--- config.mk ---
export PLATFORM = ihp-sg13g2
export DESIGN_NAME = key_load_ctrl
export DESIGN_NICKNAME = d
export VERILOG_FILES = /design/src/rtl/key_ctrl_pkg.sv /design/src/rtl/key_shreg.sv /design/src/rtl/key_load_ctrl.sv
export SDC_FILE = /design/constraint.sdc
export NUM_CORES = 1
export LEC_CHECK = 0
export BUFFER_PORTS_ARGS = -buffer_cell sg13g2_buf_4
export CORE_UTILIZATION = 49
export CTS_CLUSTER_DIAMETER = 80
export DETAILED_ROUTE_END_ITERATION = 10
export GPL_ROUTABILITY_DRIVEN = 0
export PLACE_DENSITY_LB_ADDON = 0.1
export SETUP_SLACK_MARGIN = 0.1
export SYNTH_ARGS = -nofsm -noshare
export SYNTH_HDL_FRONTEND = slang
export SYNTH_SLANG_ARGS = --single-unit
--- constraint.sdc ---
create_clock -name clk -period 1.1 [get_ports clk]
set_clock_uncertainty 0.2 [all_clocks]
set_input_delay 0.055 -clock clk [delete_from_list [all_inputs] [get_ports clk]]
set_output_delay 0.055 -clock clk [all_outputs]
set_load 0.1 [all_outputs]
--- src/rtl/key_ctrl_pkg.sv ---
// Shared definitions for the key-load controller: state encoding, parameter defaults
// and the bit-counter width helper. Optional parity checking is enabled by KEY_PARITY_CHECK_EN.
package key_ctrl_pkg;

  localparam int KEY_W_DEFAULT     = 10;
  localparam int MAX_RETRY_DEFAULT = 3;

  typedef enum logic [2:0] {
    ST_IDLE    = 3'd0,
    ST_LOAD    = 3'd1,
    ST_CHECK   = 3'd2,
    ST_ACTIVE  = 3'd3,
    ST_LOCKOUT = 3'd4
  } key_state_e;

  // Counter must reach KEY_W+1 (parity beat) without wrapping.
  function automatic int cnt_width(input int key_w);
    return $clog2(key_w + 2);
  endfunction

endpackage

--- src/rtl/key_shreg.sv ---
// Shadow shift register and saturating beat counter for the serial key loader.
// Bits enter at the LSB, so the first (MSB-first) bit ends up at the top.
module key_shreg
  import key_ctrl_pkg::*;
#(
  parameter int SH_W  = KEY_W_DEFAULT,
  parameter int CNT_W = cnt_width(KEY_W_DEFAULT)
) (
  input  logic             clk,
  input  logic             rst,
  input  logic             clr,
  input  logic             shift_en,
  input  logic             bit_in,
  output logic [SH_W-1:0]  shadow,
  output logic [CNT_W-1:0] cnt
);

  logic [SH_W-1:0]  shadow_q, shadow_d;
  logic [CNT_W-1:0] cnt_q, cnt_d;

  always_comb begin
    shadow_d = shadow_q;
    cnt_d    = cnt_q;
    if (clr) begin
      shadow_d = '0;
      cnt_d    = '0;
    end else if (shift_en) begin
      shadow_d = {shadow_q[SH_W-2:0], bit_in};
      if (cnt_q != '1) begin
        cnt_d = cnt_q + CNT_W'(1);
      end
    end
  end

  always_ff @(posedge clk) begin
    if (rst) begin
      shadow_q <= '0;
      cnt_q    <= '0;
    end else begin
      shadow_q <= shadow_d;
      cnt_q    <= cnt_d;
    end
  end

  assign shadow = shadow_q;
  assign cnt    = cnt_q;

endmodule

--- src/rtl/key_load_ctrl.sv ---
// Key-load controller: serially loads a logic-locking key, optionally parity-checks it
// (KEY_PARITY_CHECK_EN) with retry/lockout, and drives the verified key onto the key gates.
module key_load_ctrl
  import key_ctrl_pkg::*;
#(
  parameter int KEY_W     = KEY_W_DEFAULT,
  parameter int MAX_RETRY = MAX_RETRY_DEFAULT
) (
  input  logic             clk,
  input  logic             rst,
  input  logic             start,
  input  logic             key_clr,
  input  logic             kin_valid,
  input  logic             kin_bit,
  output logic             kin_ready,
  output logic [KEY_W-1:0] key_out,
  output logic             key_valid,
  output logic             busy,
  output logic             err,
  output logic             lockout,
  output logic [2:0]       state_o
);

  // Handshake: a bit is consumed on every cycle where kin_valid && kin_ready;
  // kin_ready is high only in LOAD, and key_clr suppresses a coincident beat.

  localparam logic [2:0] IDLE    = ST_IDLE;
  localparam logic [2:0] LOAD    = ST_LOAD;
  localparam logic [2:0] CHECK   = ST_CHECK;
  localparam logic [2:0] ACTIVE  = ST_ACTIVE;
  localparam logic [2:0] LOCKOUT = ST_LOCKOUT;

`ifdef KEY_PARITY_CHECK_EN
  localparam int PAR_W = 1;
`else
  localparam int PAR_W = 0;
`endif
  localparam int SH_W  = KEY_W + PAR_W;
  localparam int CNT_W = cnt_width(KEY_W);
  localparam logic [CNT_W-1:0] LAST_CNT = CNT_W'(SH_W - 1);

  logic [2:0]       state_q, state_d;
  logic [KEY_W-1:0] key_q, key_d;
  logic [SH_W-1:0]  shadow;
  logic [CNT_W-1:0] cnt;
  logic             beat, last_beat, sh_clr, chk_pass;

  assign kin_ready = (state_q == LOAD);
  assign beat      = kin_valid && kin_ready && !key_clr;
  assign last_beat = beat && (cnt == LAST_CNT);
  assign sh_clr    = ((state_q == IDLE) && start) ||
                     (key_clr && ((state_q == LOAD) || (state_q == ACTIVE)));

  key_shreg #(
    .SH_W  (SH_W),
    .CNT_W (CNT_W)
  ) u_shreg (
    .clk      (clk),
    .rst      (rst),
    .clr      (sh_clr),
    .shift_en (beat),
    .bit_in   (kin_bit),
    .shadow   (shadow),
    .cnt      (cnt)
  );

`ifdef KEY_PARITY_CHECK_EN
  localparam int RTY_W = (MAX_RETRY < 2) ? 1 : $clog2(MAX_RETRY + 1);
  logic [RTY_W-1:0] retry_q, retry_d;
  logic             err_q, err_d;

  // Even parity across key and parity bit.
  assign chk_pass = ~(^shadow);
`else
  logic unused_cfg;
  assign unused_cfg = (MAX_RETRY > 0);
  assign chk_pass   = 1'b1;
`endif

  always_comb begin
    state_d = state_q;
    key_d   = key_q;
`ifdef KEY_PARITY_CHECK_EN
    retry_d = retry_q;
    err_d   = 1'b0;
`endif
    case (state_q)
      IDLE: begin
        if (start) state_d = LOAD;
      end
      LOAD: begin
        if (key_clr)        state_d = IDLE;
        else if (last_beat) state_d = CHECK;
      end
      CHECK: begin
        if (chk_pass) begin
          key_d   = shadow[SH_W-1 -: KEY_W];
          state_d = ACTIVE;
`ifdef KEY_PARITY_CHECK_EN
          retry_d = '0;
        end else begin
          err_d   = 1'b1;
          retry_d = retry_q + RTY_W'(1);
          state_d = (retry_d == RTY_W'(MAX_RETRY)) ? LOCKOUT : IDLE;
`endif
        end
      end
      ACTIVE: begin
        if (key_clr) begin
          key_d   = '0;
          state_d = IDLE;
        end
      end
      LOCKOUT: state_d = LOCKOUT;
      default: begin
        key_d   = '0;
        state_d = IDLE;
      end
    endcase
  end

  always_ff @(posedge clk) begin
    if (rst) begin
      state_q <= IDLE;
      key_q   <= '0;
`ifdef KEY_PARITY_CHECK_EN
      retry_q <= '0;
      err_q   <= 1'b0;
`endif
    end else begin
      state_q <= state_d;
      key_q   <= key_d;
`ifdef KEY_PARITY_CHECK_EN
      retry_q <= retry_d;
      err_q   <= err_d;
`endif
    end
  end

  assign key_out   = key_q;
  assign key_valid = (state_q == ACTIVE);
  assign busy      = (state_q == LOAD) || (state_q == CHECK);
  assign state_o   = state_q;
`ifdef KEY_PARITY_CHECK_EN
  assign err       = err_q;
  assign lockout   = (state_q == LOCKOUT);
`else
  assign err       = 1'b0;
  assign lockout   = 1'b0;
`endif

endmodule

==> results.json, run 1 <==
{
  "initial_core_util_pct": 52.9,
  "drt-total-wl_microns": 5490,
  "tritoncts.num_buffers": 5,
  "cp_data_required_time_ns": 0.98,
  "stdcell_count": 212,
  "cts_htree_levels": 2,
  "cts.sinks": 27,
  "critPathKind": "register to register",
  "layout.cells.most_common": "sg13g2_tiehi",
  "crit_path_end_kind": "register",
  "fin_setup_tns_ns": -2.98,
  "grt_util_metal2_pct": 18.0,
  "die_x_microns": 104,
  "post_dp_cell_area_sq_um": 2960,
  "std_cell_rows": 17,
  "grt_overflow": 0,
  "synth.yosys.seq_area_share_pct": 57.1,
  "timing.critical_path.buf_inv": 4,
  "grt.metal3_usage_pct": 9.57,
  "io_pins": 24,
  "p_clk_share_pct": 15.6,
  "p_leak_nw": 86.6,
  "critPathArrivalTime_ns": 1.14,
  "yosysWarnings": 1,
  "final_routed_wire_length_divided_by_cell_count_microns": 25.9,
  "clock_latency_at_the_later_pin_of_the_worst_skew_pair_ns": 0.21,
  "cts.clk_slew.worst_paths_ns": 0.08,
  "yosys.cell_types.count": 26,
  "pwr_density_cell_nw_per_um2": 592,
  "most_crowded_layer_after_global_routing": "Metal2",
  "grt_util_all_layers_pct": 6.74,
  "grt_setup_unrepaired": "true",
  "firstDrtPassIters": 4,
  "die-area_sq_um": 10800,
  "largest_net_degree_at_the_start_of_global_routing": 9,
  "n_antenna_cell": 0,
  "cts_tree": "done",
  "routed_via_density": 5.76,
  "fin_worst_hold_slack_ns": 0.0574,
  "finalSetupViolations": 29,
  "place.port_buffers": 21,
  "outcome": "finished with violations",
  "maximum_fanout_along_the_worst_path": 6,
  "drv_cap": 0,
  "drc_errors": 0,
  "critPathMaxStageDelay_ns": 0.22,
  "initialDrtViolationCount": 94,
  "grt_first_pass_wirelength_microns": 7620,
  "cts_buffer_depth": 2,
  "ir_drop_mv": 4.22,
  "fill_cells": 153,
  "internal_power_w": 0.00166,
  "core-area_sq_um": 4380,
  "timing_worst_slew_pin_value_ns": 0.168,
  "post-route-period-util_pct": 115,
  "areaGrowthSynthToFinish_pct": 54.2,
  "synthCells": 122,
  "power.net_switching_w": 0.000453,
  "power_frac_seq_pct": 63.0,
  "tap-cell-count": 0,
  "vias": 1221,
  "timing_max_transition_violations_final": 0,
  "worst_setup_path_start_kind": "register",
  "fin_area_sq_um": 3570,
  "root_buffer": "sg13g2_buf_2",
  "place.detailed.instances": 182,
  "timing.hold.worst.class": "input pin to register",
  "p_comb_share_pct": 21.5,
  "switching_share_pct": 21.4,
  "nNetsFinal": 217,
  "detailed_place_hpwl_microns": 3220,
  "drive_gt1_share_pct": 28.8,
  "violations": "setup timing",
  "cpLargestDelayFamily": "buffers and inverters",
  "max_fanout_violation_count": 0,
  "first_global_vias": 1150,
  "timing.max_slew.rel_slack_pct": 93.3,
  "crit_chain": "buf_8, buf_1, buf_8, a22oi_1, buf_2, a22oi_1, nor2_1",
  "final.min_clock_period_ns": 1.26,
  "route.antenna.remaining_nets": 0,
  "netlist_area_sq_um": 2320,
  "post_synth.cell_area_avg_sq_um": 19.0,
  "critPathSlowestCell": "sg13g2_dfrbpq_2",
  "vertical_die_dimension_microns": 104,
  "hold_fails_final_rpt": 0,
  "antenna_found_initial": 0,
  "gr-usage-metal4_pct": 0.638,
  "final_critical_path_setup_slack_ns": -0.162,
  "ys_seq_elements": 27,
  "fmaxAchievable_ghz": 0.792,
  "layout.cells.most_common_list": "27 x sg13g2_tiehi, 24 x sg13g2_dfrbpq_1, 21 x sg13g2_buf_1"
}
-- area by class of cell --
class                   instances  area [sq um]  area share, %
clock inverters                 1          5.44          0.152
tie cells                      29           210           5.89
inverters                       3          29.0          0.813
flip-flops and latches         27          1330           37.2
multi-input cells              81           920           25.8
repair buffers                 64          1020           28.5
clock buffers                   7          59.9           1.68
-- power by group through the flow --
stage / registers (W) / clock network (W) / logic [W]
2_1_floorplan: 0.00139 / 0 / 0.000174
3_3_place_gp: 0.00136 / 0 / 0.000291
3_5_place_dp: 0.00136 / 0 / 0.000295
4_1_cts: 0.00133 / 0.000336 / 0.000371
5_1_grt: 0.00133 / 0.000384 / 0.000473
6_report: 0.00133 / 0.000329 / 0.000454
-- path summary, 6_finish.rpt --
| path | cells after the start | to | slack [ns] | startpoint |
|---|---|---|---|---|
| setup reg to reg | 7 | key_out[5]$_SDFFE_PP0P_ | -0.16 | state_o[2]$_SDFFE_PP0P_ |
| setup / recovery | 7 | key_out[5]$_SDFFE_PP0P_ | -0.16 | state_o[2]$_SDFFE_PP0P_ |
| hold / removal | 5 | u_shreg.cnt[0]$_SDFFE_PP0P_ | 0.06 | kin_valid |
| hold reg to reg | 2 | key_out[8]$_SDFFE_PP0P_ | 0.12 | key_out[8]$_SDFFE_PP0P_ |
-- metrics by stage --
step | util (%) | worst slack [ns] | total power (W)
6_report | 81.5 | -0.162 | 0.00211
5_1_grt | 81.5 | -0.234 | 0.00218
4_1_cts | 76.1 | -0.104 | 0.00204
3_5_place_dp | 67.5 | -0.0323 | 0.00166
3_3_place_gp | 67.5 | -0.0237 | 0.00165
2_1_floorplan | - | -0.291 | 0.00157
-- metal layers --
metal / vias to the layer above / wire [microns]
Metal1: 593 / -
Metal2: 571 / 3050
Metal3: 57 / 2090
Metal4: 0 / 351
Metal5: - / 0
-- what timing repair did --
action,4_1_cts,5_1_grt
hold endpoints to repair,21,0
gates resized for setup,19,20
hold buffers,5,0
cloned,0,0
setup buffers,9,8
pin swaps,13,17
setup endpoints to repair,31,33
-- tightest hold or removal path, delay by kind of cell --
family / cells / cell delay, ns
buffers and inverters: 2 / 0.18
and+or+nand+nor: 3 / 0.20
-- Yosys cell counts --
library cell / number / area share, %
sg13g2_and4_1: 1 / 0.63
sg13g2_a221oi_1: 3 / 1.9
sg13g2_tiehi: 1 / 0.31
sg13g2_o21ai_1: 2 / 0.78
sg13g2_nor2_1: 15 / 4.7
sg13g2_dfrbpq_1: 27 / 57
sg13g2_nand3_1: 3 / 1.2
sg13g2_buf_1: 6 / 1.9
sg13g2_nand2_1: 2 / 0.63
sg13g2_nor2b_2: 1 / 0.55
sg13g2_a21o_1: 1 / 0.55
sg13g2_inv_1: 3 / 0.71
sg13g2_and2_1: 15 / 5.9
sg13g2_buf_4: 1 / 0.63
sg13g2_and3_1: 3 / 1.6
sg13g2_nand4_1: 2 / 0.94
sg13g2_tielo: 1 / 0.31
sg13g2_nor4_1: 2 / 0.94
sg13g2_buf_2: 1 / 0.39
sg13g2_or2_1: 2 / 0.78
sg13g2_a21oi_1: 2 / 0.78
sg13g2_nor2b_1: 2 / 0.78
sg13g2_a22oi_1: 11 / 5.2
sg13g2_buf_8: 1 / 1.0
sg13g2_mux2_1: 11 / 8.6
sg13g2_nand2b_1: 3 / 1.2
-- logic make-up (layout without fill, tap and decap cells) --
family | Yosys count | in the layout | synth area share, %
compound gates | 19 | 19 | 9.15
buf+inv | 12 | 75 | 4.62
flops | 27 | 27 | 57.1
mux | 11 | 11 | 8.62
other cells | 2 | 29 | 0.627
simple gates | 51 | 51 | 19.8
-- state kept, by name, summed over array words and instances, names as in the netlist --
register and cells:
key_out 10, u_shreg.shadow 10, u_shreg.cnt 4, state_o 3
Note: power is estimated with default switching activity, not from simulation.
==> inputs of run 2 (changes only) <==
CORE_UTILIZATION = 51   (was 49)
CTS_BUF_LIST = sg13g2_buf_4 sg13g2_buf_8   (was default)
==> run 2 against run 1 <==
Net effect:
- first-iteration DRC count decreased by 24%
- sequential power about the same
- cell area decreased by 6.4%
- global-route usage decreased by 0.98 points
- via count decreased by 12%
- wire length decreased by 22%
- clock power increased by 17%
- combinational power decreased by 16%
- non-clock buffer count decreased by 16
- maximum frequency increased by 9.3%
- register-to-register slack improved by 0.13 ns
- the flow finishes with violations (hold timing, setup timing)
- setup slack improved by 0.11 ns
==> results.json, run 2 (same netlist as run 1, synthesis figures left out) <==
{
  "std_cell_rows": 17,
  "max_fanout_violation_count": 0,
  "p_leak_nw": 92.0,
  "route.antenna.remaining_nets": 0,
  "fin_setup_tns_ns": -0.532,
  "multi_input_comb_area_sq_um": 900,
  "areaGrowthSynthToFinish_pct": 44.4,
  "drv_cap": 0,
  "cp_data_required_time_ns": 0.84,
  "initialDrtViolationCount": 71,
  "drt-total-wl_microns": 4280,
  "timing.hold.worst.class": "input pin to register",
  "pre_cts_slack_ns": -0.0396,
  "timing.max_slew.rel_slack_pct": 92.1,
  "critPathArrivalTime_ns": 0.90,
  "clock_latency_at_the_later_pin_of_the_worst_skew_pair_ns": 0.20,
  "p_clk_share_pct": 18.2,
  "outcome": "finished with violations",
  "root_buffer": "sg13g2_buf_4",
  "switching_share_pct": 19.9,
  "finalSetupViolations": 25,
  "vias": 1076,
  "firstDrtPassIters": 4,
  "io_pins": 24,
  "cts_buffer_depth": 2,
  "tap-cell-count": 0,
  "die_x_microns": 102,
  "timing_max_transition_violations_final": 0,
  "crit_chain": "nor2b_2, buf_2, and2_2, buf_2, buf_16",
  "ir_drop_mv": 3.99,
  "drive_gt1_share_pct": 27.6,
  "tritoncts.num_buffers": 5,
  "violations": "hold timing, setup timing",
  "place.port_buffers": 21,
  "total_power_w": 0.00211,
  "layout.cells.most_common_list": "27 x sg13g2_tiehi, 24 x sg13g2_dfrbpq_1, 22 x sg13g2_buf_4",
  "cts.clk_slew.worst_paths_ns": 0.06,
  "first_global_vias": 1070,
  "post-route-period-util_pct": 105,
  "p_comb_share_pct": 18.0,
  "final.min_clock_period_ns": 1.16,
  "fmaxAchievable_ghz": 0.866,
  "drc_errors": 0,
  "worst_setup_path_start_kind": "register",
  "core-area_sq_um": 4290,
  "fin_worst_hold_slack_ns": -0.0564,
  "die-area_sq_um": 10500,
  "cts_htree_levels": 2,
  "nNetsFinal": 201,
  "largest_net_degree_at_the_start_of_global_routing": 9,
  "grt_first_pass_wirelength_microns": 6710,
  "critPathMaxStageDelay_ns": 0.19,
  "routed_via_density": 5.49,
  "layout.cells.most_common": "sg13g2_tiehi",
  "grt_overflow": 0,
  "critPathKind": "register to output port",
  "critPathSlowestCell": "sg13g2_dfrbpq_2",
  "timing_worst_slew_pin_value_ns": 0.199,
  "initial_core_util_pct": 54.0,
  "power.net_switching_w": 0.000419,
  "final_critical_path_setup_slack_ns": -0.0552,
  "cts.sinks": 27,
  "vertical_die_dimension_microns": 102,
  "maximum_fanout_along_the_worst_path": 3,
  "ctsHoldBuffers": 5,
  "hold_fails_final_rpt": 2,
  "pwr_density_cell_nw_per_um2": 630,
  "grt_util_all_layers_pct": 5.76,
  "crit_path_end_kind": "output port",
  "final_routed_wire_length_divided_by_cell_count_microns": 21.8,
  "cpMostUsedCell": "sg13g2_buf_2",
  "n_antenna_cell": 0,
  "regArea_sq_um": 1330,
  "power_frac_seq_pct": 63.8,
  "grt_setup_unrepaired": "true",
  "fill_cells": 155,
  "antenna_found_initial": 0,
  "cts_tree": "done",
  "internal_power_w": 0.00169,
  "detailed_place_hpwl_microns": 2950
}
run 2: cell types whose count changed in the layout (fill, tap and decap cells not counted), sizes merged:
| cell | previous run | this run |
|---|---|---|
| inv | 4 | 6 |
| dlygate4sd3 | 5 | 4 |
| buf | 66 | 48 |
| dlygate4sd2 | 0 | 1 |
run 2: area by class of cell:
cell class              count  share of cell area (%)
repair buffers             48                    23.8
flip-flops and latches     27                    39.7
clock buffers               5                    2.17
multi-input cells          81                    26.9
tie cells                  29                    6.30
clock inverters             3                   0.489
inverters                   3                   0.543
run 2: stage by stage:
step                utilization, %  std cells  hold WS (ns)  area (sq um)
floorplan                        -        149       -0.0892          2540
global placement              67.7        177        0.0363          2900
detailed placement            67.7        177        0.0348          2900
CTS                           74.5        193       -0.0701          3200
global route                  78.0        196       -0.0582          3340
finish                        78.0        196       -0.0564          3340
run 2: power groups by stage:
stage          Clock, W  Sequential (W)  Combinational (W)
4_1_cts        0.000400         0.00134           0.000338
5_1_grt        0.000433         0.00134           0.000399
3_3_place_gp          0         0.00136           0.000278
2_1_floorplan         0         0.00139           0.000174
3_5_place_dp          0         0.00136           0.000280
6_report       0.000384         0.00134           0.000380
run 2: path summary, 6_finish.rpt:
check | start | endpoint | slack (ns) | cells after the start
max | state_o[0]$_SDFFE_PP0P_ | kin_ready | -0.06 | 5
min | kin_valid | u_shreg.cnt[0]$_SDFFE_PP0P_ | -0.06 | 3
max reg2reg | state_o[0]$_SDFFE_PP0P_ | key_out[1]$_SDFFE_PP0P_ | -0.03 | 6
min reg2reg | key_out[5]$_SDFFE_PP0P_ | key_out[5]$_SDFFE_PP0P_ | 0.11 | 2
run 2: timing repair:
action | CTS | global route
hold endpoints to repair | 10 | 2
setup endpoints to repair | 30 | 31
gates resized for setup | 15 | 14
setup buffers | 3 | 3
pin swaps | 3 | 5
run 2: routing by layer:
layer / vias to the layer above / global-route usage, % / routed length (microns)
Metal5: - / 0 / 0
Metal4: 0 / 0 / 133
Metal3: 26 / 8.67 / 1740
Metal2: 486 / 15.3 / 2400
Metal1: 564 / - / -
run 2: critical path, delay by kind of cell (launching register included):
family        cells  cell delay [ns]
flops             1             0.19
simple gates      2             0.22
buf+inv           3             0.30
==> inputs of run 3 (changes only) <==
--- a/config.mk
+++ b/config.mk
@@ -14,4 +14,5 @@
 export PLACE_DENSITY_LB_ADDON = 0.1
 export SETUP_SLACK_MARGIN = 0.1
+export SKIP_CTS_REPAIR_TIMING = 1
 export SYNTH_ARGS = -nofsm -noshare
 export SYNTH_HDL_FRONTEND = slang
==> constraint.sdc (replaced) <==
create_clock -name clk -period 1.1 [get_ports clk]
set_clock_uncertainty 0.2 [all_clocks]
set_input_delay 0.11 -clock clk [delete_from_list [all_inputs] [get_ports clk]]
set_output_delay 0.11 -clock clk [all_outputs]
set_load 0.1 [all_outputs]
==> run 3 against run 2 <==
Net effect:
- the run still ends with hold timing, setup timing unresolved
- sequential cell count unchanged
- largest cell class unchanged
- non-clock buffer count increased by 3
- largest power group unchanged
- first-iteration DRC count decreased by 24%
- utilization decreased by 0.55 points
- setup slack got worse by 0.057 ns
- clock-buffer cell count unchanged
- wire length increased by 0.30%
- cell count increased by 1.5%
- cell area decreased by 0.71%
==> results.json, run 3 (same netlist as run 1, synthesis figures left out) <==
{
  "final_critical_path_setup_slack_ns": -0.112,
  "layout.cells.most_common": "sg13g2_tiehi",
  "worstSetupEndpoint": "busy",
  "drt-total-wl_microns": 4290,
  "pwr_density_cell_nw_per_um2": 632,
  "initialDrtViolationCount": 54,
  "place.port_buffers": 21,
  "timing.max_slew.rel_slack_pct": 91.3,
  "fmaxAchievable_ghz": 0.825,
  "drc_errors": 0,
  "final_routed_wire_length_divided_by_cell_count_microns": 21.6,
  "io_pins": 24,
  "areaGrowthSynthToFinish_pct": 43.3,
  "n_antenna_cell": 0,
  "drv_cap": 0,
  "reg2reg_depth": 7,
  "worst_r2r_endpoint": "u_shreg.shadow[0]$_SDFFE_PP0P_",
  "cts.sinks": 27,
  "finalSetupViolations": 28,
  "cts_tree": "done",
  "worstSetupStartpoint": "state_o[2]$_SDFFE_PP0P_",
  "crit_path_end_kind": "output port",
  "clock_latency_at_the_later_pin_of_the_worst_skew_pair_ns": 0.20,
  "vias": 1028,
  "initial_core_util_pct": 54.0,
  "fin_area_sq_um": 3320,
  "path_depth": 5,
  "outcome": "finished with violations",
  "tap-cell-count": 0,
  "grt_overflow": 0,
  "grt_first_pass_wirelength_microns": 6420,
  "detailed_place_hpwl_microns": 3220,
  "route.antenna.remaining_nets": 0,
  "first_global_vias": 1049,
  "root_buffer": "sg13g2_buf_4",
  "routed_via_density": 5.17,
  "hold_fails_final_rpt": 1,
  "critPathMaxStageDelay_ns": 0.20,
  "timing_max_transition_violations_final": 0,
  "largest_net_degree_at_the_start_of_global_routing": 9,
  "stdcell_count": 199,
  "ir_drop_mv": 6.44,
  "violations": "hold timing, setup timing",
  "grt_setup_unrepaired": "true",
  "maximum_fanout_along_the_worst_path": 6,
  "die-area_sq_um": 10500,
  "metal3_wire_length_microns": 1770,
  "post-route-util_pct": 77.4,
  "firstDrtPassIters": 4,
  "cpLargestDelayFamily": "simple AND/OR/NAND/NOR gates",
  "fill_cells": 172,
  "grt_util_all_layers_pct": 5.63,
  "detail_route.wirelength.metal2_microns": 2430,
  "critPathArrivalTime_ns": 0.90,
  "core-area_sq_um": 4290,
  "setup_slack_of_the_most_critical_reg_to_reg_path_ns": -0.11,
  "vertical_die_dimension_microns": 102,
  "critPathKind": "register to output port",
  "cts_buffer_depth": 2,
  "post-route-period-util_pct": 110,
  "die_x_microns": 102,
  "critical_register_to_register_path_startpoint": "state_o[0]$_SDFFE_PP0P_",
  "fin_worst_hold_slack_ns": -0.0183,
  "cp_data_required_time_ns": 0.79,
  "worst_setup_path_start_kind": "register",
  "timing_worst_slew_pin_value_ns": 0.219,
  "p_leak_nw": 87.7,
  "critPathSlowestCell": "sg13g2_dfrbpq_2",
  "std_cell_rows": 17,
  "antenna_found_initial": 0,
  "cts_htree_levels": 2,
  "final.min_clock_period_ns": 1.21,
  "layout.cells.most_common_list": "27 x sg13g2_tiehi, 25 x sg13g2_buf_4, 24 x sg13g2_dfrbpq_1",
  "post_dp_cell_area_sq_um": 2940,
  "max_fanout_violation_count": 0,
  "crit_chain": "buf_4, nor2_2, and2_2, or2_2, buf_8",
  "timing.critical_path.buf_inv": 2,
  "drive_gt1_share_pct": 28.1,
  "timing.hold.worst.class": "input pin to register",
  "fin_setup_tns_ns": -1.49,
  "cts.clk_slew.worst_paths_ns": 0.06,
  "nNetsFinal": 204,
  "tritoncts.num_buffers": 5,
  "metal4_wirelength_microns": 98,
  "place.detailed.instances": 181,
  "pre_cts_slack_ns": -0.0406
}
## run 3: worst min-delay path, stage by stage
cell and delay, ns:
sg13g2_buf_4 0.07, sg13g2_nor4_1 0.04, sg13g2_a21oi_1 0.05, sg13g2_a221oi_1 0.07
## run 3: metal layers
layer	part of all wire [%]	GRT usage, %
Metal5	0	0
Metal4	2.3	0
Metal3	41	9.04
Metal2	57	14.2
## run 3: worst min-delay path by stage
stage	from	end	slack, ns	cells past startpoint
final	start	state_o[1]$_SDFFE_PP0P_	-0.02	4
after global routing	start	state_o[1]$_SDFFE_PP0P_	-0.02	4
after CTS	rst	u_shreg.cnt[3]$_SDFFE_PP0P_	-0.13	2
after detailed placement	rst	key_out[4]$_SDFFE_PP0P_	0.09	2
after global placement	rst	key_out[4]$_SDFFE_PP0P_	0.09	2
after floorplan	rst	u_shreg.cnt[3]$_SDFFE_PP0P_	-0.03	1
## run 3: layout make-up
type	count	area [sq um]	area share (%)
sequential	27	1330	40.0
clock buffer	5	72.6	2.19
clock inverter	3	16.3	0.492
inverter	3	21.8	0.656
multi-input combinational	81	889	26.8
timing repair buffer	51	780	23.5
tie	29	210	6.34
## run 3: per-stage QoR
| step | power, W | hold slack [ns] |
|---|---|---|
| after floorplan | 0.00157 | -0.0342 |
| after global placement | 0.00165 | 0.0887 |
| after detailed placement | 0.00165 | 0.0874 |
| after CTS | 0.00203 | -0.126 |
| after global routing | 0.00217 | -0.0182 |
| final | 0.00210 | -0.0183 |
## run 3: power by group
group          internal, W  total, W  switching [W]
Combinational     0.000166  0.000369       0.000203
Clock             0.000177  0.000388       0.000211
Sequential         0.00134   0.00134     0.00000459
Total              0.00168   0.00210       0.000418
